Note: the PDK is modified. The flow below ran on IHP SG13G2 with a modified .lib file, in which the cells' delays, pin capacitances and power were randomly rescaled. The results are therefore not those of the original IHP SG13G2. The other PDK files (.lef, .gds, wire RC) are unchanged.

**config.mk**
```make
export PLATFORM = ihp-sg13g2
export DESIGN_NAME = serial_subtractor
export DESIGN_NICKNAME = d
export VERILOG_FILES = /design/src/rtl/serial_sub_pkg.sv /design/src/rtl/full_subtractor_cell.sv /design/src/rtl/serial_subtractor.sv
export SDC_FILE = /design/constraint.sdc
export NUM_CORES = 1
export LEC_CHECK = 0
export BUFFER_PORTS_ARGS = -buffer_cell sg13g2_buf_4
export CAP_MARGIN = 20
export CORE_MARGIN = 20
export CORE_UTILIZATION = 45
export DETAILED_ROUTE_END_ITERATION = 7
export GPL_TIMING_DRIVEN = 0
export LIB_FILES = /design/modified/sg13g2_stdcell_typ_1p20V_25C.lib
export PLACE_DENSITY_LB_ADDON = 0.3
export SYNTH_ARGS = -nofsm -noshare
export SYNTH_HDL_FRONTEND = slang
export SYNTH_SLANG_ARGS = --single-unit
```
**constraint.sdc**
```tcl
create_clock -name clk -period 1.95 [get_ports clk]
set_clock_uncertainty 0.05 [all_clocks]
set_input_delay 0.585 -clock clk [delete_from_list [all_inputs] [get_ports clk]]
set_output_delay 0.585 -clock clk [all_outputs]
set_load 0.005 [all_outputs]
```
**src/rtl/serial_sub_pkg.sv**
```systemverilog
`default_nettype none
// ============================================================================
//  Module      : serial_sub_pkg
//  Description : Shared types and helpers for the bit-serial subtractor.
//                - state_t   : control FSM encoding (IDLE, CALC, DONE)
//                - cnt_w()   : bit-counter width for a given operand width
//                - width_ok(): legality check for the WIDTH parameter
//  Revision    : 1.0 - initial release
// ============================================================================
package serial_sub_pkg;

    typedef enum logic [1:0] {
        IDLE = 2'd0,
        CALC = 2'd1,
        DONE = 2'd2
    } state_t;

    localparam int C_MIN_WIDTH = 1;
    localparam int C_MAX_WIDTH = 32;

    // Counter wide enough to hold 0..width.
    function automatic int cnt_w(input int width);
        return $clog2(width + 1);
    endfunction

    function automatic bit width_ok(input int width);
        return (width >= C_MIN_WIDTH) && (width <= C_MAX_WIDTH);
    endfunction

endpackage
`default_nettype wire

```
**src/rtl/full_subtractor_cell.sv**
```systemverilog
`default_nettype none
// ============================================================================
//  Module      : full_subtractor_cell
//  Description : One-bit full subtractor, computes x - y - bin.
//  Ports       : x    in  minuend bit
//                y    in  subtrahend bit
//                bin  in  borrow in
//                d    out difference bit
//                bout out borrow out
//  Revision    : 1.0 - initial release
// ============================================================================
module full_subtractor_cell (
    input  logic x,
    input  logic y,
    input  logic bin,
    output logic d,
    output logic bout
);

    assign d    = x ^ y ^ bin;
    // Borrow when y exceeds x outright, or when they are equal and a borrow
    // is already pending.
    assign bout = (~x & y) | (~(x ^ y) & bin);

endmodule
`default_nettype wire

```
**src/rtl/serial_subtractor.sv**
```systemverilog
`default_nettype none
// ============================================================================
//  Module      : serial_subtractor
//  Description : Bit-serial unsigned subtractor, diff = a - b mod 2^WIDTH.
//                Operands are shifted out LSB first through a single
//                full-subtractor cell and one borrow flip-flop; a result
//                takes WIDTH clocks in CALC.
//  Ports       : clk        in  clock, rising edge
//                rst_n      in  asynchronous active-low reset
//                in_valid   in  operand pair valid
//                in_ready   out operands accepted (IDLE only)
//                a, b       in  minuend / subtrahend (WIDTH bits)
//                out_valid  out result valid (DONE)
//                out_ready  in  consumer takes result
//                diff       out a - b mod 2^WIDTH
//                borrow_out out 1 iff a < b
//                zero       out diff == 0
//                busy       out high in CALC and DONE
//  Revision    : 1.0 - initial release
// ============================================================================
module serial_subtractor
    import serial_sub_pkg::*;
#(
    parameter int WIDTH = 4
) (
    input  logic             clk,
    input  logic             rst_n,
    input  logic             in_valid,
    output logic             in_ready,
    input  logic [WIDTH-1:0] a,
    input  logic [WIDTH-1:0] b,
    output logic             out_valid,
    input  logic             out_ready,
    output logic [WIDTH-1:0] diff,
    output logic             borrow_out,
    output logic             zero,
    output logic             busy
);

    localparam int                 C_CNT_W = cnt_w(WIDTH);
    localparam logic [C_CNT_W-1:0] C_LAST  = C_CNT_W'(WIDTH - 1);
    localparam logic [C_CNT_W-1:0] C_ONE   = C_CNT_W'(1);

    generate
        if (!width_ok(WIDTH)) begin : g_width_illegal
            $fatal(1, "serial_subtractor: WIDTH must be in 1..32");
        end
    endgenerate

    state_t             r_state;
    state_t             w_state_next;

    logic [WIDTH-1:0]   r_a;
    logic [WIDTH-1:0]   r_b;
    logic [WIDTH-1:0]   r_res;
    logic [C_CNT_W-1:0] r_cnt;
    logic               r_borrow;
    logic [WIDTH-1:0]   r_diff;
    logic               r_borrow_out;
    logic               r_zero;

    logic               w_d;
    logic               w_bout;
    logic [WIDTH-1:0]   w_res_next;
    logic               w_last;

    full_subtractor_cell u_cell (
        .x    (r_a[0]),
        .y    (r_b[0]),
        .bin  (r_borrow),
        .d    (w_d),
        .bout (w_bout)
    );

    // The new difference bit enters at the MSB; after WIDTH shifts the
    // first (LSB) bit has arrived at position 0.
    generate
        if (WIDTH == 1) begin : g_res_w1
            assign w_res_next = w_d;
        end else begin : g_res_wn
            assign w_res_next = {w_d, r_res[WIDTH-1:1]};
        end
    endgenerate

    assign w_last = (r_state == CALC) && (r_cnt == C_LAST);

    // ---------------------------------------------------------------- FSM
    always_ff @(posedge clk or negedge rst_n) begin
        if (!rst_n) begin
            r_state <= IDLE;
        end else begin
            r_state <= w_state_next;
        end
    end

    always_comb begin
        w_state_next = r_state;
        in_ready     = 1'b0;
        out_valid    = 1'b0;
        busy         = 1'b0;
        case (r_state)
            IDLE: begin
                in_ready = 1'b1;
                if (in_valid) begin
                    w_state_next = CALC;
                end
            end
            CALC: begin
                busy = 1'b1;
                if (w_last) begin
                    w_state_next = DONE;
                end
            end
            DONE: begin
                out_valid = 1'b1;
                busy      = 1'b1;
                if (out_ready) begin
                    w_state_next = IDLE;
                end
            end
            default: begin
                w_state_next = IDLE;
            end
        endcase
    end

    // ----------------------------------------------------------- datapath
    always_ff @(posedge clk or negedge rst_n) begin
        if (!rst_n) begin
            r_a          <= '0;
            r_b          <= '0;
            r_res        <= '0;
            r_cnt        <= '0;
            r_borrow     <= 1'b0;
            r_diff       <= '0;
            r_borrow_out <= 1'b0;
            r_zero       <= 1'b0;
        end else begin
            case (r_state)
                IDLE: begin
                    if (in_valid) begin
                        r_a      <= a;
                        r_b      <= b;
                        r_res    <= '0;
                        r_cnt    <= '0;
                        r_borrow <= 1'b0;
                    end
                end
                CALC: begin
                    r_a      <= r_a >> 1;
                    r_b      <= r_b >> 1;
                    r_res    <= w_res_next;
                    r_borrow <= w_bout;
                    r_cnt    <= r_cnt + C_ONE;
                    // Result registers only change here, so they hold
                    // through DONE and after the output handshake.
                    if (w_last) begin
                        r_diff       <= w_res_next;
                        r_borrow_out <= w_bout;
                        r_zero       <= (w_res_next == '0);
                    end
                end
                default: begin
                end
            endcase
        end
    end

    assign diff       = r_diff;
    assign borrow_out = r_borrow_out;
    assign zero       = r_zero;

endmodule
`default_nettype wire

```
**ihp-sg13g2_excerpts/config.mk**
```make
# Excerpt of ihp-sg13g2/config.mk
# The design's config.mk overrides what is set with ?=.
export DONT_USE_CELLS += \
sg13g2_lgcp_1 \
sg13g2_sighold \
sg13g2_slgcp_1 \
sg13g2_dfrbp_2
export IO_PLACER_V ?= Metal2
export IO_PLACER_H ?= Metal3
export MIN_ROUTING_LAYER    ?= Metal2
export MAX_ROUTING_LAYER    ?= Metal5
```
**ihp-sg13g2_excerpts/tech.lef**
```lef
# Excerpt of ihp-sg13g2/lef/sg13g2_tech.lef
LAYER Metal2
  TYPE ROUTING ;
  DIRECTION VERTICAL ;
  PITCH 0.48 ;
  WIDTH 0.20 ;
END Metal2
LAYER Metal3
  TYPE ROUTING ;
  DIRECTION HORIZONTAL ;
  PITCH 0.42 ;
  WIDTH 0.20 ;
END Metal3
LAYER Metal4
  TYPE ROUTING ;
  DIRECTION VERTICAL ;
  PITCH 0.48 ;
  WIDTH 0.20 ;
END Metal4
LAYER Metal5
  TYPE ROUTING ;
  DIRECTION HORIZONTAL ;
  PITCH 0.42 ;
  WIDTH 0.20 ;
END Metal5
# Excerpt of ihp-sg13g2/lef/sg13g2_stdcell.lef
SITE CoreSite
  CLASS CORE ;
  SIZE 0.48 BY 3.78 ;
END CoreSite
```
**ihp-sg13g2_excerpts/setRC.tcl**
```tcl
# Excerpt of ihp-sg13g2/setRC.tcl
# Resistance in kohm and capacitance in pF, per um of wire. Final timing uses extracted values instead.
set_layer_rc -layer Metal2 -resistance 2.53519E-03 -capacitance 1.69121E-04
set_layer_rc -layer Metal3 -resistance 1.54329E-03 -capacitance 1.82832E-04
set_layer_rc -layer Metal4 -resistance 6.31424E-04 -capacitance 1.66454E-04
set_layer_rc -layer Metal5 -resistance 6.84051E-04 -capacitance 8.57431E-05
set_wire_rc -signal -resistance 2.07259E-03 -capacitance 1.73072E-04
set_wire_rc -clock -resistance 2.48603E-03 -capacitance 1.44812E-04
```
**ihp-sg13g2_excerpts/modified/cells.lib**
```liberty
/* modified .lib: these are not the original PDK's values */
/* An excerpt, not the whole library; the values are the modified ones that the flow read. Cells:
   for some kinds of gate, the type with the most instances after synthesis (run 1). Some cells of
   the worst setup path after synthesis (run 1) are included. Some of that path's arcs have their
   delay table, with only the index points near the path's slews and loads. Further tables are
   examples, with their first few index points only. Everything else is left out. */
/* /design/modified/sg13g2_stdcell_typ_1p20V_25C.lib (modified) */
library (sg13g2_stdcell_typ_1p20V_25C) {
  delay_model : table_lookup;
  capacitive_load_unit (1,pf);
  leakage_power_unit : "1pW";
  time_unit : "1ns";
  voltage_unit : "1V";
  input_threshold_pct_fall : 50;
  input_threshold_pct_rise : 50;
  nom_voltage : 1.2;
  output_threshold_pct_fall : 50;
  output_threshold_pct_rise : 50;
  slew_lower_threshold_pct_fall : 20;
  slew_lower_threshold_pct_rise : 20;
  slew_upper_threshold_pct_fall : 80;
  slew_upper_threshold_pct_rise : 80;
  power_lut_template (POWER_7x7ds1) {
    variable_1 : input_transition_time;
    variable_2 : total_output_net_capacitance;
  }
  lu_table_template (TIMING_DELAY_7x7ds1) {
    variable_1 : input_net_transition;
    variable_2 : total_output_net_capacitance;
  }
  power_lut_template (passive_POWER_7x1ds1) {
    variable_1 : input_transition_time;
  }
  cell (sg13g2_a22oi_1) {
    area : 10.8486;
    cell_leakage_power : 168.027;
    pin (Y) {
      direction : "output";
      function : "!((A1*A2)+(B1*B2))";
      timing () {
        related_pin : "A1";
        timing_sense : negative_unate;
        timing_type : combinational;
        cell_rise (TIMING_DELAY_7x7ds1) {
          index_1 ("0.0186, 0.0966");
          index_2 ("0.001, 0.0234, 0.039");
          values ( \
            "0.0410972, 0.141018, 0.209563", \
            "0.0623413, 0.166331, 0.235159" \
          );
        }
      }
      internal_power () {
        related_pin : "B2";
        rise_power (POWER_7x7ds1) {
          index_1 ("0.0186, 0.0966");
          index_2 ("0.001, 0.0234, 0.039");
          values ( \
            "0.00264795, 0.00289799, 0.00288592", \
            "0.00237698, 0.00266661, 0.00272843" \
          );
        }
      }
    }
    pin (A1) {
      direction : "input";
      capacitance : 0.00310361;
      rise_capacitance : 0.00308057;
      fall_capacitance : 0.00312665;
    }
    pin (A2) {
      direction : "input";
      capacitance : 0.00309569;
      rise_capacitance : 0.00314706;
      fall_capacitance : 0.00304433;
    }
    pin (B1) {
      direction : "input";
      capacitance : 0.00303787;
      rise_capacitance : 0.00317505;
      fall_capacitance : 0.0029007;
    }
    pin (B2) {
      direction : "input";
      capacitance : 0.00301539;
      rise_capacitance : 0.00307879;
      fall_capacitance : 0.002952;
    }
  }
  cell (sg13g2_and2_1) {
    area : 9.072;
    cell_leakage_power : 143.114;
    pin (X) {
      direction : "output";
      function : "(A*B)";
      timing () {
        related_pin : "A";
        timing_sense : positive_unate;
        timing_type : combinational;
        cell_rise (TIMING_DELAY_7x7ds1) {
          index_1 ("0.0186, 0.0966");
          index_2 ("0.001, 0.0234, 0.039");
          values ( \
            "0.0397785, 0.0810492, 0.107271", \
            "0.0590923, 0.100947, 0.127123" \
          );
        }
      }
    }
    pin (A) {
      direction : "input";
      capacitance : 0.00302565;
      rise_capacitance : 0.0030278;
      fall_capacitance : 0.00302348;
    }
    pin (B) {
      direction : "input";
      capacitance : 0.00301798;
      rise_capacitance : 0.0030815;
      fall_capacitance : 0.00295446;
    }
  }
  cell (sg13g2_buf_8) {
    area : 23.5872;
    cell_leakage_power : 1122.16;
    pin (X) {
      direction : "output";
      function : "A";
      timing () {
        related_pin : "A";
        timing_sense : positive_unate;
        timing_type : combinational;
        cell_rise (TIMING_DELAY_7x7ds1) {
          index_1 ("0.0186, 0.0966");
          index_2 ("0.001, 0.1872");
          values ( \
            "0.0592226, 0.136434", \
            "0.0992992, 0.177757" \
          );
        }
      }
    }
    pin (A) {
      direction : "input";
      capacitance : 0.0105359;
      rise_capacitance : 0.0107119;
      fall_capacitance : 0.0103599;
    }
  }
  cell (sg13g2_dfrbpq_1) {
    area : 48.9888;
    cell_leakage_power : 500.306;
    pin (Q) {
      direction : "output";
      function : "IQ";
      timing () {
        related_pin : "CLK";
        timing_sense : non_unate;
        timing_type : rising_edge;
        cell_rise (TIMING_DELAY_7x7ds1) {
          index_1 ("0.0186, 0.0966");
          index_2 ("0.001, 0.0234, 0.039");
          values ( \
            "0.107855, 0.152874, 0.182762", \
            "0.133779, 0.179194, 0.209162" \
          );
        }
      }
    }
    pin (CLK) {
      direction : "input";
      capacitance : 0.00324053;
      rise_capacitance : 0.00347414;
      fall_capacitance : 0.00296797;
      internal_power () {
        rise_power (passive_POWER_7x1ds1) {
          index_1 ("0.0186, 0.0966");
          values ( \
            "0.0107154, 0.0103407" \
          );
        }
      }
    }
    pin (D) {
      direction : "input";
      capacitance : 0.00166096;
      rise_capacitance : 0.00164915;
      fall_capacitance : 0.00167277;
    }
    pin (RESET_B) {
      direction : "input";
      capacitance : 0.00595139;
      rise_capacitance : 0.00596301;
      fall_capacitance : 0.0059417;
    }
    ff (IQ,IQN) {
      clear : "RESET_B'";
      clocked_on : "CLK";
      next_state : "D";
    }
  }
  cell (sg13g2_inv_1) {
    area : 5.4432;
    cell_leakage_power : 75.6038;
    pin (Y) {
      direction : "output";
      function : "!(A)";
      timing () {
        related_pin : "A";
        timing_sense : negative_unate;
        timing_type : combinational;
        cell_rise (TIMING_DELAY_7x7ds1) {
          index_1 ("0.0186, 0.0966, 0.174");
          index_2 ("0.001, 0.0234, 0.039");
          values ( \
            "0.0170687, 0.0704644, 0.106354", \
            "0.0330617, 0.105725, 0.143044", \
            "0.0410512, 0.133655, 0.175327" \
          );
        }
      }
    }
    pin (A) {
      direction : "input";
      capacitance : 0.00349829;
      rise_capacitance : 0.00356142;
      fall_capacitance : 0.00343517;
    }
  }
  cell (sg13g2_mux2_1) {
    area : 18.144;
    cell_leakage_power : 280.826;
    pin (X) {
      direction : "output";
      function : "(!S*A0)+(S*A1)";
      timing () {
        related_pin : "A0";
        timing_sense : positive_unate;
        timing_type : combinational;
        cell_rise (TIMING_DELAY_7x7ds1) {
          index_1 ("0.0186, 0.0966, 0.174");
          index_2 ("0.001, 0.0234");
          values ( \
            "0.043547, 0.0824729", \
            "0.0631221, 0.102231", \
            "0.0764428, 0.116044" \
          );
        }
      }
      internal_power () {
        related_pin : "S";
        rise_power (POWER_7x7ds1) {
          index_1 ("0.0186, 0.0966");
          index_2 ("0.001, 0.0234");
          values ( \
            "0.0084414, 0.00879535", \
            "0.00835645, 0.00869246" \
          );
        }
      }
    }
    pin (A0) {
      direction : "input";
      capacitance : 0.0035313;
      rise_capacitance : 0.00358522;
      fall_capacitance : 0.00347736;
    }
    pin (A1) {
      direction : "input";
      capacitance : 0.00366345;
      rise_capacitance : 0.00371716;
      fall_capacitance : 0.00360975;
    }
    pin (S) {
      direction : "input";
      capacitance : 0.00641389;
      rise_capacitance : 0.00647267;
      fall_capacitance : 0.00635512;
    }
  }
  cell (sg13g2_nand2_1) {
    area : 7.2576;
    cell_leakage_power : 142.18;
    pin (Y) {
      direction : "output";
      function : "!(A*B)";
      timing () {
        related_pin : "B";
        timing_sense : negative_unate;
        timing_type : combinational;
        cell_fall (TIMING_DELAY_7x7ds1) {
          index_1 ("0.0966, 0.174");
          index_2 ("0.001, 0.0234, 0.039");
          values ( \
            "0.0417861, 0.115542, 0.16067", \
            "0.0517798, 0.137451, 0.184801" \
          );
        }
      }
    }
    pin (A) {
      direction : "input";
      capacitance : 0.00308795;
      rise_capacitance : 0.00313257;
      fall_capacitance : 0.00304332;
    }
    pin (B) {
      direction : "input";
      capacitance : 0.00318659;
      rise_capacitance : 0.00331275;
      fall_capacitance : 0.00306041;
    }
  }
  cell (sg13g2_nand2b_1) {
    area : 9.072;
    pin (Y) {
      direction : "output";
      function : "!(!A_N*B)";
      timing () {
        related_pin : "B";
        timing_sense : negative_unate;
        timing_type : combinational;
        cell_rise (TIMING_DELAY_7x7ds1) {
          index_1 ("0.0186, 0.0966");
          index_2 ("0.001, 0.0234");
          values ( \
            "0.0183097, 0.063341", \
            "0.0366374, 0.0936796" \
          );
        }
      }
    }
    pin (A_N) {
      direction : "input";
      capacitance : 0.00239913;
      rise_capacitance : 0.00243115;
      fall_capacitance : 0.00236712;
    }
    pin (B) {
      direction : "input";
      capacitance : 0.00323715;
      rise_capacitance : 0.00336377;
      fall_capacitance : 0.00311053;
    }
  }
  cell (sg13g2_nor2_1) {
    area : 7.2576;
    cell_leakage_power : 87.8989;
    pin (Y) {
      direction : "output";
      function : "!(A+B)";
      timing () {
        related_pin : "A";
        timing_sense : negative_unate;
        timing_type : combinational;
        cell_rise (TIMING_DELAY_7x7ds1) {
          index_1 ("0.0186, 0.0966");
          index_2 ("0.001, 0.0234, 0.039");
          values ( \
            "0.0356557, 0.146979, 0.223292", \
            "0.055769, 0.173434, 0.250003" \
          );
        }
      }
    }
    pin (A) {
      direction : "input";
      capacitance : 0.00340556;
      rise_capacitance : 0.00337364;
      fall_capacitance : 0.00343748;
    }
    pin (B) {
      direction : "input";
      capacitance : 0.00326935;
      rise_capacitance : 0.0033519;
      fall_capacitance : 0.00318678;
    }
  }
  cell (sg13g2_o21ai_1) {
    area : 9.072;
    cell_leakage_power : 117.775;
    pin (Y) {
      direction : "output";
      function : "!((A1+A2)*B1)";
      timing () {
        related_pin : "A1";
        timing_sense : negative_unate;
        timing_type : combinational;
        cell_rise (TIMING_DELAY_7x7ds1) {
          index_1 ("0.0186, 0.0966");
          index_2 ("0.001, 0.0234, 0.039");
          values ( \
            "0.0374312, 0.125231, 0.185351", \
            "0.053395, 0.143378, 0.203656" \
          );
        }
      }
    }
    pin (A1) {
      direction : "input";
      capacitance : 0.00380985;
      rise_capacitance : 0.00391452;
      fall_capacitance : 0.00370518;
    }
    pin (A2) {
      direction : "input";
      capacitance : 0.00377488;
      rise_capacitance : 0.00398612;
      fall_capacitance : 0.00356364;
    }
    pin (B1) {
      direction : "input";
      capacitance : 0.00362688;
      rise_capacitance : 0.00372857;
      fall_capacitance : 0.00352519;
    }
  }
  cell (sg13g2_xnor2_1) {
    area : 14.5152;
    cell_leakage_power : 334.999;
    pin (Y) {
      direction : "output";
      function : "!(A^B)";
      timing () {
        related_pin : "A";
        timing_sense : non_unate;
        timing_type : combinational;
        cell_rise (TIMING_DELAY_7x7ds1) {
          index_1 ("0.0186, 0.0966");
          index_2 ("0.001, 0.0234, 0.039");
          values ( \
            "0.041341, 0.141675, 0.210024", \
            "0.0622727, 0.166123, 0.234748" \
          );
        }
      }
    }
    pin (A) {
      direction : "input";
      capacitance : 0.00522826;
      rise_capacitance : 0.00525913;
      fall_capacitance : 0.0051974;
    }
    pin (B) {
      direction : "input";
      capacitance : 0.00473213;
      rise_capacitance : 0.00475194;
      fall_capacitance : 0.00471232;
    }
  }
}
```
Results with the modified .lib:
-- Word-level counts from Yosys, hierarchy flattened
Cells that the tools add are included.
- register bits after elaboration: 24
- input port bits: 12
- output and inout bits: 9
- $add $sub $neg: 1
- equal/unequal tests: 6
- multiplexer cells: 17
- bitwise operators: 7
- reduce and logical (&&, ||, !) cells: 8
- operator list (kind ; count):
    $pmux 4 s2 ; 3
    $mux 4 ; 3
    $mux 2 ; 3
    $ne 2x2->1 const B ; 3
    $pmux 2 s3 ; 1
    $pmux 3 s2 ; 1
    $logic_not 4->1 ; 1
    $mux 1 ; 4
    $reduce_and 2->1 ; 2
    $add 3x1->3 const B ; 1
    $eq 3x2->1 const B ; 1
    $mux 3 ; 1
    $reduce_and 3->1 ; 1
    $and 1x1->1 ; 2
    $eq 2x1->1 const B ; 1
    $eq 2x2->1 const B ; 1
    $logic_not 2->1 ; 1
    $not 1->1 ; 2
    $pmux 1 s2 ; 1
    $reduce_bool 2->1 ; 1
    $reduce_or 2->1 ; 1
    $xor 1x1->1 ; 2
    $logic_and 1x1->1 ; 1
    $or 1x1->1 ; 1

-- Depth between registers and ports, before layout
Gate-level depths: netlist (run 1).
- depth in word-level cells: 5
- mapped depth: 5
- mapped depth without buffers: 4

-- Hierarchy
Synthesis (run 1) repeated with hierarchy kept, for this count alone.
- cells, all modules: 97
- area, all modules: 1919.1 um^2
- modules (own cells, without submodules) (module ; times used ; cells an instance ; area an instance (um^2) ; seq. area each (um^2)):
    serial_subtractor ; 1 ; 92 ; 1866.5 ; 1126.7
    full_subtractor_cell ; 1 ; 5 ; 52.6 ; 0.0

-- Worst setup path before layout (run 1)
OpenSTA, ideal clock, no wires.
- kind: reg2out
- start: register r_state[0]
- end: output busy
- data arrival time: 0.467 ns
- required time: 1.315 ns
- setup slack: 0.848 ns
- stages on the path, launching flop included: 5
- cells stage by stage: dfrbpq_1 -> buf_8 -> buf_1 -> nand2_1 -> nand2b_1
- longest elaborated chain between the ends: 3
- elaborated cells on any way between the ends: 4
- those cells by class: eq/ne: 2; mux: 1; reduce/logical: 1
- RTL lines (element ; line ; source):
    start, declared ; serial_subtractor.sv:50 ; state_t r_state;
    start signal, assigned ; serial_subtractor.sv:92 ; r_state <= w_state_next;
    $eq 2x1->1 or $eq 2x2->1 (tied branches) ; serial_subtractor.sv:101 ; case (r_state)
    $reduce_or 2->1 (no source line) (*) ; - ;
    $mux 1 (*) ; serial_subtractor.sv:101 ;
    end, declared ; serial_subtractor.sv:37 ; output logic busy
Mark *: on every way between the ends. The rest lies on a longest branch, timed or not.

-- Worst setup path after layout (run 1)
Ends and elaborated chain as after synthesis.

-- Use of the excerpt's cells after synthesis (run 1)
- cells by type (cell type ; count ; area (um^2)):
    dfrbpq_1 ; 23 ; 1126.7
    a22oi_1 ; 13 ; 141.0
    o21ai_1 ; 11 ; 99.8
    nand2_1 ; 11 ; 79.8
    inv_1 ; 9 ; 49.0
    mux2_1 ; 7 ; 127.0
    nor2_1 ; 6 ; 43.5
    and2_1 ; 3 ; 27.2
    nand2b_1 ; 3 ; 27.2
    buf_8 ; 2 ; 47.2
    xnor2_1 ; 2 ; 29.0
    types not in the excerpt (6) ; 14 ; 134.3
    all cells ; 104 ; 1931.8

-- Cell delays on the worst setup path before layout (run 1)
OpenSTA, ideal clock, no wires.
- kind: reg2out
- launch clock arrival: 0.0000 ns
- arc by arc (cell type ; pins ; transitions ; input slew (ns) ; fanout ; load capacitance (pF) ; cell delay (ns) ; arrival at the output (ns)):
    dfrbpq_1 ; CLK -> Q ; rise -> rise ; 0.0000 ; 2 ; 0.0133 ; 0.1263 ; 0.1263
    buf_8 ; A -> X ; rise -> rise ; 0.0444 ; 10 ; 0.0329 ; 0.0858 ; 0.2121
    buf_1 ; A -> X ; rise -> rise ; 0.0327 ; 10 ; 0.0317 ; 0.1532 ; 0.3653
    nand2_1 ; B -> Y ; rise -> fall ; 0.1453 ; 2 ; 0.0067 ; 0.0686 ; 0.4340
    nand2b_1 ; B -> Y ; fall -> rise ; 0.0447 ; 1 ; 0.0050 ; 0.0332 ; 0.4672
- data arrival time: 0.4672 ns
- required time: 1.3150 ns
- setup slack: 0.8478 ns

Results with the modified .lib:
==> results of run 1 <==
## worst paths after layout
| kind | slack (ns) | to |
|---|---|---|
| worst max-delay path | 0.20 | busy |
| worst min-delay path | 0.15 | r_a[2] |
| worst max register to register | 0.79 | r_b[1] |
| worst min register to register | 0.15 | r_a[2] |
| max in group asynchronous | 0.90 | diff[3] |
| min in group asynchronous | 0.60 | r_state[0] |
## synth_stat cells, drive strengths merged
cell type / n
nor2b: 5
dfrbpq: 23
nand2: 11
xnor2: 2
o21ai: 11
a21oi: 3
nand2b: 3
a22oi: 13
inv: 9
buf: 5
nor2: 6
a21o: 2
nor4: 1
and2: 3
mux2: 7
## what timing repair did
| action | 4_1_cts | 5_1_grt |
|---|---|---|
| hold buffers | 0 | 0 |
| hold endpoints to repair | 0 | 0 |
| setup buffers | 0 | 0 |
| endpoints found under the setup margin | 0 | 1 |
| resized for setup | 0 | 1 |
## registers in the layout, summed over array words and instances (netlist names)
name / count
zero: 1
r_a: 4
r_state: 2
r_b: 4
borrow_out: 1
r_cnt: 3
diff: 4
r_res: 3
r_borrow: 1
## layout make-up
type	count	area, µm²	share of cell area (%)
inverters	9	49.0	2.10
clock inverters	1	5.44	0.233
plain buffers	5	72.6	3.11
clock buffers	5	45.4	1.94
flip-flops and latches	23	1130	48.3
multi-input cells	67	684	29.3
repair buffers	28	350	15.0
## cell usage in the layout (no fill, tap or decap)
cell type        synthesis  routed
sg13g2_a22oi_1          13      13
sg13g2_o21ai_1          11      11
sg13g2_mux2_1            7       7
sg13g2_and2_1            3       3
sg13g2_a21oi_1           3       3
sg13g2_buf_8             2       2
sg13g2_buf_4             0      20
sg13g2_buf_2             2       8
sg13g2_dfrbpq_1         23      23
sg13g2_nor2b_1           5       5
sg13g2_nand2_1          11      11
sg13g2_nor2_1            6       6
sg13g2_nand2b_1          3       3
sg13g2_xnor2_1           2       2
sg13g2_nor4_1            1       1
sg13g2_a21o_1            2       2
sg13g2_inv_1             9      10
sg13g2_buf_1             1       8
## tightest hold or removal path, cell delays in order (launching register included)
cell             delay, ns
sg13g2_dfrbpq_1       0.14
sg13g2_nand2_1        0.03
sg13g2_o21ai_1        0.02
## kinds of logic after synthesis
group | count (synthesis) | share of synthesized area (%)
compound gates | 29 | 15.2
xor+xnor | 2 | 1.50
flops | 23 | 58.3
mux | 7 | 6.57
buf+inv | 14 | 6.29
simple gates | 29 | 12.1
## through the flow
stage | area [µm²] | worst slack (ns) | util, % | hold slack (ns)
finish | 2330 | 0.205 | 59.1 | 0.152
global placement | 2220 | 0.671 | 56.3 | 0.129
CTS | 2330 | 0.117 | 59.1 | 0.150
detailed placement | 2280 | 0.381 | 57.8 | 0.134
global route | 2330 | 0.0426 | 59.1 | 0.157
floorplan | 1930 | 0.848 | - | 0.124
## where the power goes
| group | internal, mW | switching, mW |
|---|---|---|
| clock network | 0.0372 | 0.107 |
| logic | 0.229 | 0.254 |
| registers | 0.874 | 0.0931 |
| total | 1.14 | 0.454 |
## metal layers
metal,GRT usage (%),share of wire [%],vias to the layer above
Metal1,-,-,441
Metal2,12.1,52,361
Metal3,7.21,46,15
Metal4,0,1.5,0
Metal5,0,0,-
==> PnR_summary.wiki, run 1 <==
{| class="wikitable"
! Metric !! Value
|-
| Vias after detailed routing || 817
|-
| Die footprint || 11100 µm²
|-
| Worst Hold Path Cells || 2
|-
| Number of nets with antenna violations after routing || 0
|-
| Metal3 layer wire length in the routed design || 1500 µm
|-
| Clock buffers created by TritonCTS || 5
|-
| Cell breakdown of the critical path || buf_8 > buf_1 > buf_1 > buf_2 > nand2_1 > nand2b_1 > buf_4
|-
| Final Total Pwr || 1.59 mW
|-
| #FFs+latches synth || 23
|-
| Root Buffer Master || sg13g2_buf_2
|-
| Min Tclk post-route || 1.75 ns
|-
| Setup crit end kind || primary output
|-
| Start point of the worst hold path || r_a[2]
|-
| Worst Tran Pin Value || 0.280 ns
|-
| Final clock period utilization by the worst path || 89.5%
|-
| Status || finished clean
|-
| Die Y || 106 µm
|-
| Width of the die || 106 µm
|-
| Sequential element share of the synthesized area || 58.3%
|-
| Tapcell Cnt || 0
|-
| Setup Viol. Count Final || 0
|-
| Pins Over Slew Limit || 0
|-
| Vias in the first global route || 899
|-
| Antenna cell count || 0
|-
| Count of input and output buffers || 20
|-
| Top delay family on crit path || buffers and inverters
|-
| Antenna violations before repair || 0
|-
| Area added between synthesis and finish || 20.8%
|-
| Hold WC Path Type || reg2reg
|-
| Detailed-route wire length per cell || 23.5 µm
|-
| Peak per-stage delay on the critical path || 0.17 ns
|-
| Buffer levels on the longest clock path || 2
|-
| Detailed-route vias per instance || 5.92
|-
| DR iter-0 viols || 33
|-
| Dpl hpwl || 2530 µm
|-
| Max-fanout violation count || 0
|-
| Maximum clock rate || 0.573 GHz
|-
| CP Data Required Time || 1.31 ns
|-
| Cells after Synth || 104
|-
| Starting utilization of the core area || 48.9%
|-
| Clock tree from TritonCTS || built
|-
| Number of detailed-route iterations in the first pass || 4
|-
| Total wire length || 3250 µm
|-
| Critical Path Fanout Max || 8
|-
| Final Hold Violating Endpoints || 0
|-
| Clock latency reported for the late side of the worst-skew pair || 0.22 ns
|-
| Largest net degree at the start of global routing || 9
|-
| Number of sinks handled by clock tree synthesis || 23
|-
| Cells after DPL || 132
|-
| Main area contributors after synthesis || sg13g2_dfrbpq_1, sg13g2_a22oi_1, sg13g2_mux2_1
|-
| Signal arrival time at the worst endpoint || 1.11 ns
|-
| Wire length of the first global-routing pass || 5470 µm
|-
| Startpoint of the most critical setup path || r_state[0]
|-
| IO Pins || 21
|-
| Placeable Area || 3950 µm²
|-
| RSZ-0062 raised after global routing || false
|-
| Clock transition at the registers of the reported paths || 0.08 ns
|-
| Leakage power of the design || 152 nW
|-
| Cell occurring most often along the worst timing path || sg13g2_buf_1
|-
| Site row count || 16
|-
| Post-synthesis net count || 116
|-
| Launch instance of the worst register-to-register path || r_state[0]
|-
| Routed wire length on Metal4 || 48 µm
|-
| Number of DRC violations after detailed routing || 0
|-
| Critical path class || reg2out
|-
| Routability-driven placement congestion ratio || 0.518
|-
| TNS Setup || 0 ns
|-
| Sum of buffers and inverters on the critical path || 5
|-
| Total stage count of the critical path || 7
|-
| H-tree depth || 2
|-
| Number of violations of the max-capacitance limit || 0
|-
| Non-filler cells, final || 138
|-
| Power per standard cell area || 683 nW/µm²
|-
| Worst R2R Path Depth || 7
|-
| Global router's overall resource usage || 4.66%
|-
| Overflow left after global routing || 0
|-
| Net count, final || 151
|-
| Ys Warns || 1
|-
| Area share of the leading cell type in the synthesized netlist || 58.3%
|-
| Yosys top cell by area || sg13g2_dfrbpq_1
|-
| Max-slew headroom at the worst pin || 88.8%
|-
| Maximum vdd drop || 24.9 mV
|-
| Mean area per synthesized cell || 18.6 µm²
|-
| Metal2 wire length || 1700 µm
|-
| Fillers || 218
|-
| Fraction of final layout cells with drive strength greater than 1 || 21.7%
|-
| Cell at the slowest stage of the critical path || sg13g2_buf_1
|-
| Number of distinct library cell variants in the gate-level netlist after synthesis || 17
|-
| Cell Area, Synth || 1930 µm²
|-
| Crit path launch type || flop
|}
(Power assumes the default switching activity.)
==> inputs of run 2 (changes only) <==
CORE_UTILIZATION = 44   (was 45)
PLACE_DENSITY = 0.67   (was not set)
PLACE_DENSITY_LB_ADDON = not set   (was 0.3)
Results with the modified .lib:
==> run 2 against run 1 <==
Net effect:
- utilization fell by 0.43 points
- critical path depth stayed put
- clock power about the same
- sequential share of layout area unchanged
- hold slack worse by 0.0022 ns
- fmax fell by 0.61%
- sequential cell count stayed put
- critical endpoint unchanged
- largest cell class unchanged
==> PnR_summary.wiki, run 2 (same netlist as run 1, synthesis figures left out) <==
{| class="wikitable"
! Metric !! Value
|-
| Status || finished clean
|-
| Clock transition at the registers of the reported paths || 0.08 ns
|-
| Overflow left after global routing || 0
|-
| RSZ-0062 raised after global routing || false
|-
| Number of violations of the max-capacitance limit || 0
|-
| Vias in the first global route || 852
|-
| Maximum vdd drop || 10.7 mV
|-
| Final core utilization || 58.7%
|-
| Launch instance of the worst register-to-register path || r_state[0]
|-
| Count of input and output buffers || 20
|-
| Number of DRC violations after detailed routing || 0
|-
| Die footprint || 11300 µm²
|-
| Dpl hpwl || 2470 µm
|-
| TNS Setup || 0 ns
|-
| DR iter-0 viols || 69
|-
| Crit path launch type || flop
|-
| Pins Over Slew Limit || 0
|-
| Cells after DPL || 132
|-
| Final Total Pwr || 1.59 mW
|-
| Worst Setup Slack post-DPL || 0.373 ns
|-
| Root Buffer Master || sg13g2_buf_2
|-
| Power per standard cell area || 682 nW/µm²
|-
| Critical path class || reg2out
|-
| Setup slack of the most critical reg-to-reg path || 0.78 ns
|-
| Critical path endpoint || busy
|-
| Starting utilization of the core area || 48.6%
|-
| Startpoint of the most critical setup path || r_state[0]
|-
| Min Tclk post-route || 1.76 ns
|-
| Worst Slack Setup Final || 0.194 ns
|-
| Most common cell after layout, fill and taps aside || sg13g2_dfrbpq_1
|-
| Largest net degree at the start of global routing || 9
|-
| Antenna cell count || 0
|-
| Worst Tran Pin Value || 0.285 ns
|-
| Leakage power of the design || 160 nW
|-
| Placeable Area || 3980 µm²
|-
| Non-filler cells, final || 138
|-
| Leading cell types in the layout, fill and taps excluded || sg13g2_dfrbpq_1, sg13g2_buf_4, sg13g2_a22oi_1
|-
| Start point of the worst hold path || r_a[2]
|-
| Critical Path Fanout Max || 8
|-
| H-tree depth || 2
|-
| Width of the die || 106 µm
|-
| Vias after detailed routing || 815
|-
| Routability-driven placement congestion ratio || 0.509
|-
| Clock buffers created by TritonCTS || 5
|-
| Wire length of the first global-routing pass || 5320 µm
|-
| Clock tree from TritonCTS || built
|-
| Buffer levels on the longest clock path || 2
|-
| Area added between synthesis and finish || 20.8%
|-
| Endpoint of the worst register-to-register path || r_res[2]
|-
| Detailed-route vias per instance || 5.91
|-
| Number of nets with antenna violations after routing || 0
|-
| Maximum clock rate || 0.570 GHz
|-
| Site row count || 16
|-
| Net count, final || 151
|-
| Max-slew headroom at the worst pin || 88.6%
|-
| Global router's overall resource usage || 4.45%
|-
| Total wire length || 3190 µm
|-
| CP Data Required Time || 1.31 ns
|-
| Die Y || 106 µm
|-
| Signal arrival time at the worst endpoint || 1.12 ns
|-
| Detailed-route wire length per cell || 23.1 µm
|-
| Setup crit end kind || primary output
|-
| Fraction of final layout cells with drive strength greater than 1 || 21.7%
|-
| Max-fanout violation count || 0
|-
| Number of sinks handled by clock tree synthesis || 23
|-
| Tapcell Cnt || 0
|-
| Setup Viol. Count Final || 0
|-
| IO Pins || 21
|-
| Antenna violations before repair || 0
|-
| Hold WC Path Type || reg2reg
|-
| Number of detailed-route iterations in the first pass || 4
|-
| Clock latency reported for the late side of the worst-skew pair || 0.22 ns
|-
| Worst R2R Path Depth || 7
|-
| Final Hold Violating Endpoints || 0
|-
| Final clock period utilization by the worst path || 90.0%
|}
-- run 2: worst min path at each step --
stage,endpoint,slack [ns],cells after the start
floorplan,r_a[2],0.12,2
global placement,r_a[2],0.13,2
detailed placement,r_b[2],0.13,2
CTS,r_a[2],0.15,2
global route,r_a[1],0.16,2
finish,r_a[2],0.15,2
-- run 2: worst max-delay path: stages (launching register included) --
cell and delay, ns:
sg13g2_dfrbpq_1 0.15, sg13g2_buf_8 0.08, sg13g2_buf_1 0.16, sg13g2_buf_1 0.15, sg13g2_buf_2 0.16, sg13g2_nand2_1 0.07, sg13g2_nand2b_1 0.04, sg13g2_buf_4 0.09
-- run 2: layer usage --
layer / share of wire, % / track usage, % / wire length, µm
Metal5: 0 / 0 / 0
Metal4: 2.0 / 0 / 63
Metal2: 52 / 11.6 / 1640
Metal3: 46 / 6.81 / 1480
-- run 2: per-stage QoR --
stage | hold WS (ns) | instance area, µm²
5_1_grt | 0.165 | 2330
3_5_place_dp | 0.134 | 2280
4_1_cts | 0.150 | 2330
3_3_place_gp | 0.130 | 2220
6_report | 0.150 | 2330
2_1_floorplan | 0.124 | 1930
-- run 2: repair_timing --
action | 4_1_cts | 5_1_grt
setup buffers | 0 | 0
hold buffers | 0 | 0
resized for setup | 0 | 1
endpoints found under the setup margin | 0 | 1
-- run 2: layout make-up --
| type | instances | area, µm² |
|---|---|---|
| fillers | 204 | 1640 |
| repair buffers | 28 | 350 |
| inverters | 9 | 49.0 |
| flip-flops and latches | 23 | 1130 |
| plain buffers | 5 | 72.6 |
| clock buffers | 5 | 45.4 |
| multi-input cells | 67 | 684 |
| clock inverters | 1 | 5.44 |
-- run 2: power by group --
group          internal, mW  switching (mW)  total (mW)
clock network        0.0371           0.105       0.142
logic                 0.229           0.254       0.483
registers             0.874          0.0935       0.968
total                  1.14           0.452        1.59
==> inputs of run 3 (changes only) <==
CORE_MARGIN = 22   (was 20)
Results with the modified .lib:
==> run 3 against run 2 <==
Net effect:
- power increased by 0.59%
- register-to-register slack is essentially flat
- non-clock buffer count unchanged
- sequential cell count stayed put
- largest cell class unchanged
==> PnR_summary.wiki, run 3 (same netlist as run 1, synthesis figures left out) <==
{| class="wikitable"
! Metric !! Value
|-
| Die footprint || 12200 µm²
|-
| Largest net degree at the start of global routing || 9
|-
| Final Hold Violating Endpoints || 0
|-
| Overflow left after global routing || 0
|-
| Clock buffers created by TritonCTS || 5
|-
| Buffer levels on the longest clock path || 2
|-
| Metal2 Use GR || 11.4%
|-
| Cells after DPL || 132
|-
| Most common cell after layout, fill and taps aside || sg13g2_dfrbpq_1
|-
| Cell breakdown of the critical path || buf_8 > buf_1 > buf_1 > buf_1 > nand2_1 > nand2b_1 > buf_4
|-
| Number of detailed-route iterations in the first pass || 4
|-
| Die Y || 110 µm
|-
| Min Tclk post-route || 1.84 ns
|-
| Number of DRC violations after detailed routing || 0
|-
| Metal4 Track Usage GR || 0%
|-
| Crit path launch type || flop
|-
| Vias after detailed routing || 837
|-
| Fraction of final layout cells with drive strength greater than 1 || 21.0%
|-
| Vias in the first global route || 858
|-
| Clock transition at the registers of the reported paths || 0.08 ns
|-
| Number of violations of the max-capacitance limit || 0
|-
| Count of input and output buffers || 20
|-
| Cell at the slowest stage of the critical path || sg13g2_buf_1
|-
| Worst Tran Pin Value || 0.276 ns
|-
| Max-slew headroom at the worst pin || 89.0%
|-
| Total wire length || 3470 µm
|-
| Critical path class || reg2out
|-
| CP Data Required Time || 1.31 ns
|-
| Clock tree from TritonCTS || built
|-
| Detailed-route vias per instance || 6.07
|-
| DR iter-0 viols || 59
|-
| Wire length of the first global-routing pass || 5620 µm
|-
| Net count, final || 151
|-
| Power per standard cell area || 687 nW/µm²
|-
| Final Total Pwr || 1.60 mW
|-
| Setup crit end kind || primary output
|-
| Global router's overall resource usage || 4.34%
|-
| Critical Path Fanout Max || 8
|-
| Busiest layer in global routing || Metal2
|-
| Non-filler cells, final || 138
|-
| Post-cts hold buffer count || 0
|-
| Placeable Area || 4230 µm²
|-
| Leading cell types in the layout, fill and taps excluded || sg13g2_dfrbpq_1, sg13g2_buf_4, sg13g2_a22oi_1
|-
| Area added between synthesis and finish || 20.7%
|-
| RSZ-0062 raised after global routing || false
|-
| Detailed-route wire length per cell || 25.2 µm
|-
| Routability-driven placement congestion ratio || 0.522
|-
| Cell occurring most often along the worst timing path || sg13g2_buf_1
|-
| Setup Viol. Count Final || 0
|-
| Maximum clock rate || 0.543 GHz
|-
| Peak per-stage delay on the critical path || 0.21 ns
|-
| Metal3 Use GR || 6.61%
|-
| Number of sinks handled by clock tree synthesis || 23
|-
| Width of the die || 110 µm
|-
| Site row count || 17
|-
| Leakage power of the design || 176 nW
|-
| Hold WC Path Type || reg2reg
|-
| Starting utilization of the core area || 45.7%
|-
| Antenna cell count || 0
|-
| Max-fanout violation count || 0
|-
| Maximum vdd drop || 5.27 mV
|-
| Sum of buffers and inverters on the critical path || 5
|-
| Antenna violations before repair || 0
|-
| Clock latency reported for the late side of the worst-skew pair || 0.23 ns
|-
| Pins Over Slew Limit || 0
|-
| Dpl hpwl || 2650 µm
|-
| IO Pins || 21
|-
| Post-CTS Setup Bufs || 0
|-
| Final clock period utilization by the worst path || 94.5%
|-
| Signal arrival time at the worst endpoint || 1.21 ns
|-
| Post_cts resized || 0
|-
| Tapcell Cnt || 0
|-
| Status || finished clean
|-
| H-tree depth || 2
|-
| Number of nets with antenna violations after routing || 0
|-
| Top delay family on crit path || buffers and inverters
|-
| TNS Setup || 0 ns
|-
| Root Buffer Master || sg13g2_buf_2
|}
run 3: path summary, 6_finish.rpt:
path                             from        to  slack (ns)  depth (start not counted)
setup / recovery           r_state[0]      busy        0.11                          7
hold / removal                 r_b[1]    r_b[1]        0.15                          2
setup reg to reg           r_state[0]  r_res[2]        0.77                          7
hold reg to reg                r_b[1]    r_b[1]        0.15                          2
max in group asynchronous       rst_n    r_a[0]        0.88                          3
min in group asynchronous       rst_n    r_b[3]        0.63                          2
run 3: tightest hold or removal path, stage by stage, from the launching register on:
cell and delay [ns]:
sg13g2_dfrbpq_1 0.14, sg13g2_nand2_1 0.03, sg13g2_o21ai_1 0.02
run 3: metrics by stage:
stage	worst slack, ns	hold WS (ns)	utilization, %	area, µm²
after floorplan	0.848	0.124	-	1930
after global placement	0.665	0.129	52.6	2220
after detailed placement	0.350	0.133	54.0	2280
after CTS	0.0859	0.149	55.2	2330
after global routing	0.0133	0.157	55.2	2330
final	0.108	0.149	55.2	2330
run 3: area by class of cell:
cell class / instances / area, µm²
plain buffers: 5 / 72.6
clock buffers: 5 / 45.4
clock inverters: 1 / 5.44
fillers: 243 / 1890
inverters: 9 / 49.0
multi-input cells: 67 / 684
flip-flops and latches: 23 / 1130
repair buffers: 28 / 348
run 3: metal layers:
metal | vias up | share of wire, % | wire, µm
Metal3 | 10 | 45 | 1580
Metal4 | 0 | 1.7 | 58
Metal1 | 444 | - | -
Metal5 | - | 0 | 0
Metal2 | 383 | 53 | 1840
run 3: power by group:
group | total [mW] | internal [mW] | switching (mW)
Combinational | 0.488 | 0.228 | 0.260
Sequential | 0.969 | 0.874 | 0.0951
Clock | 0.145 | 0.0372 | 0.108
Total | 1.60 | 1.14 | 0.463
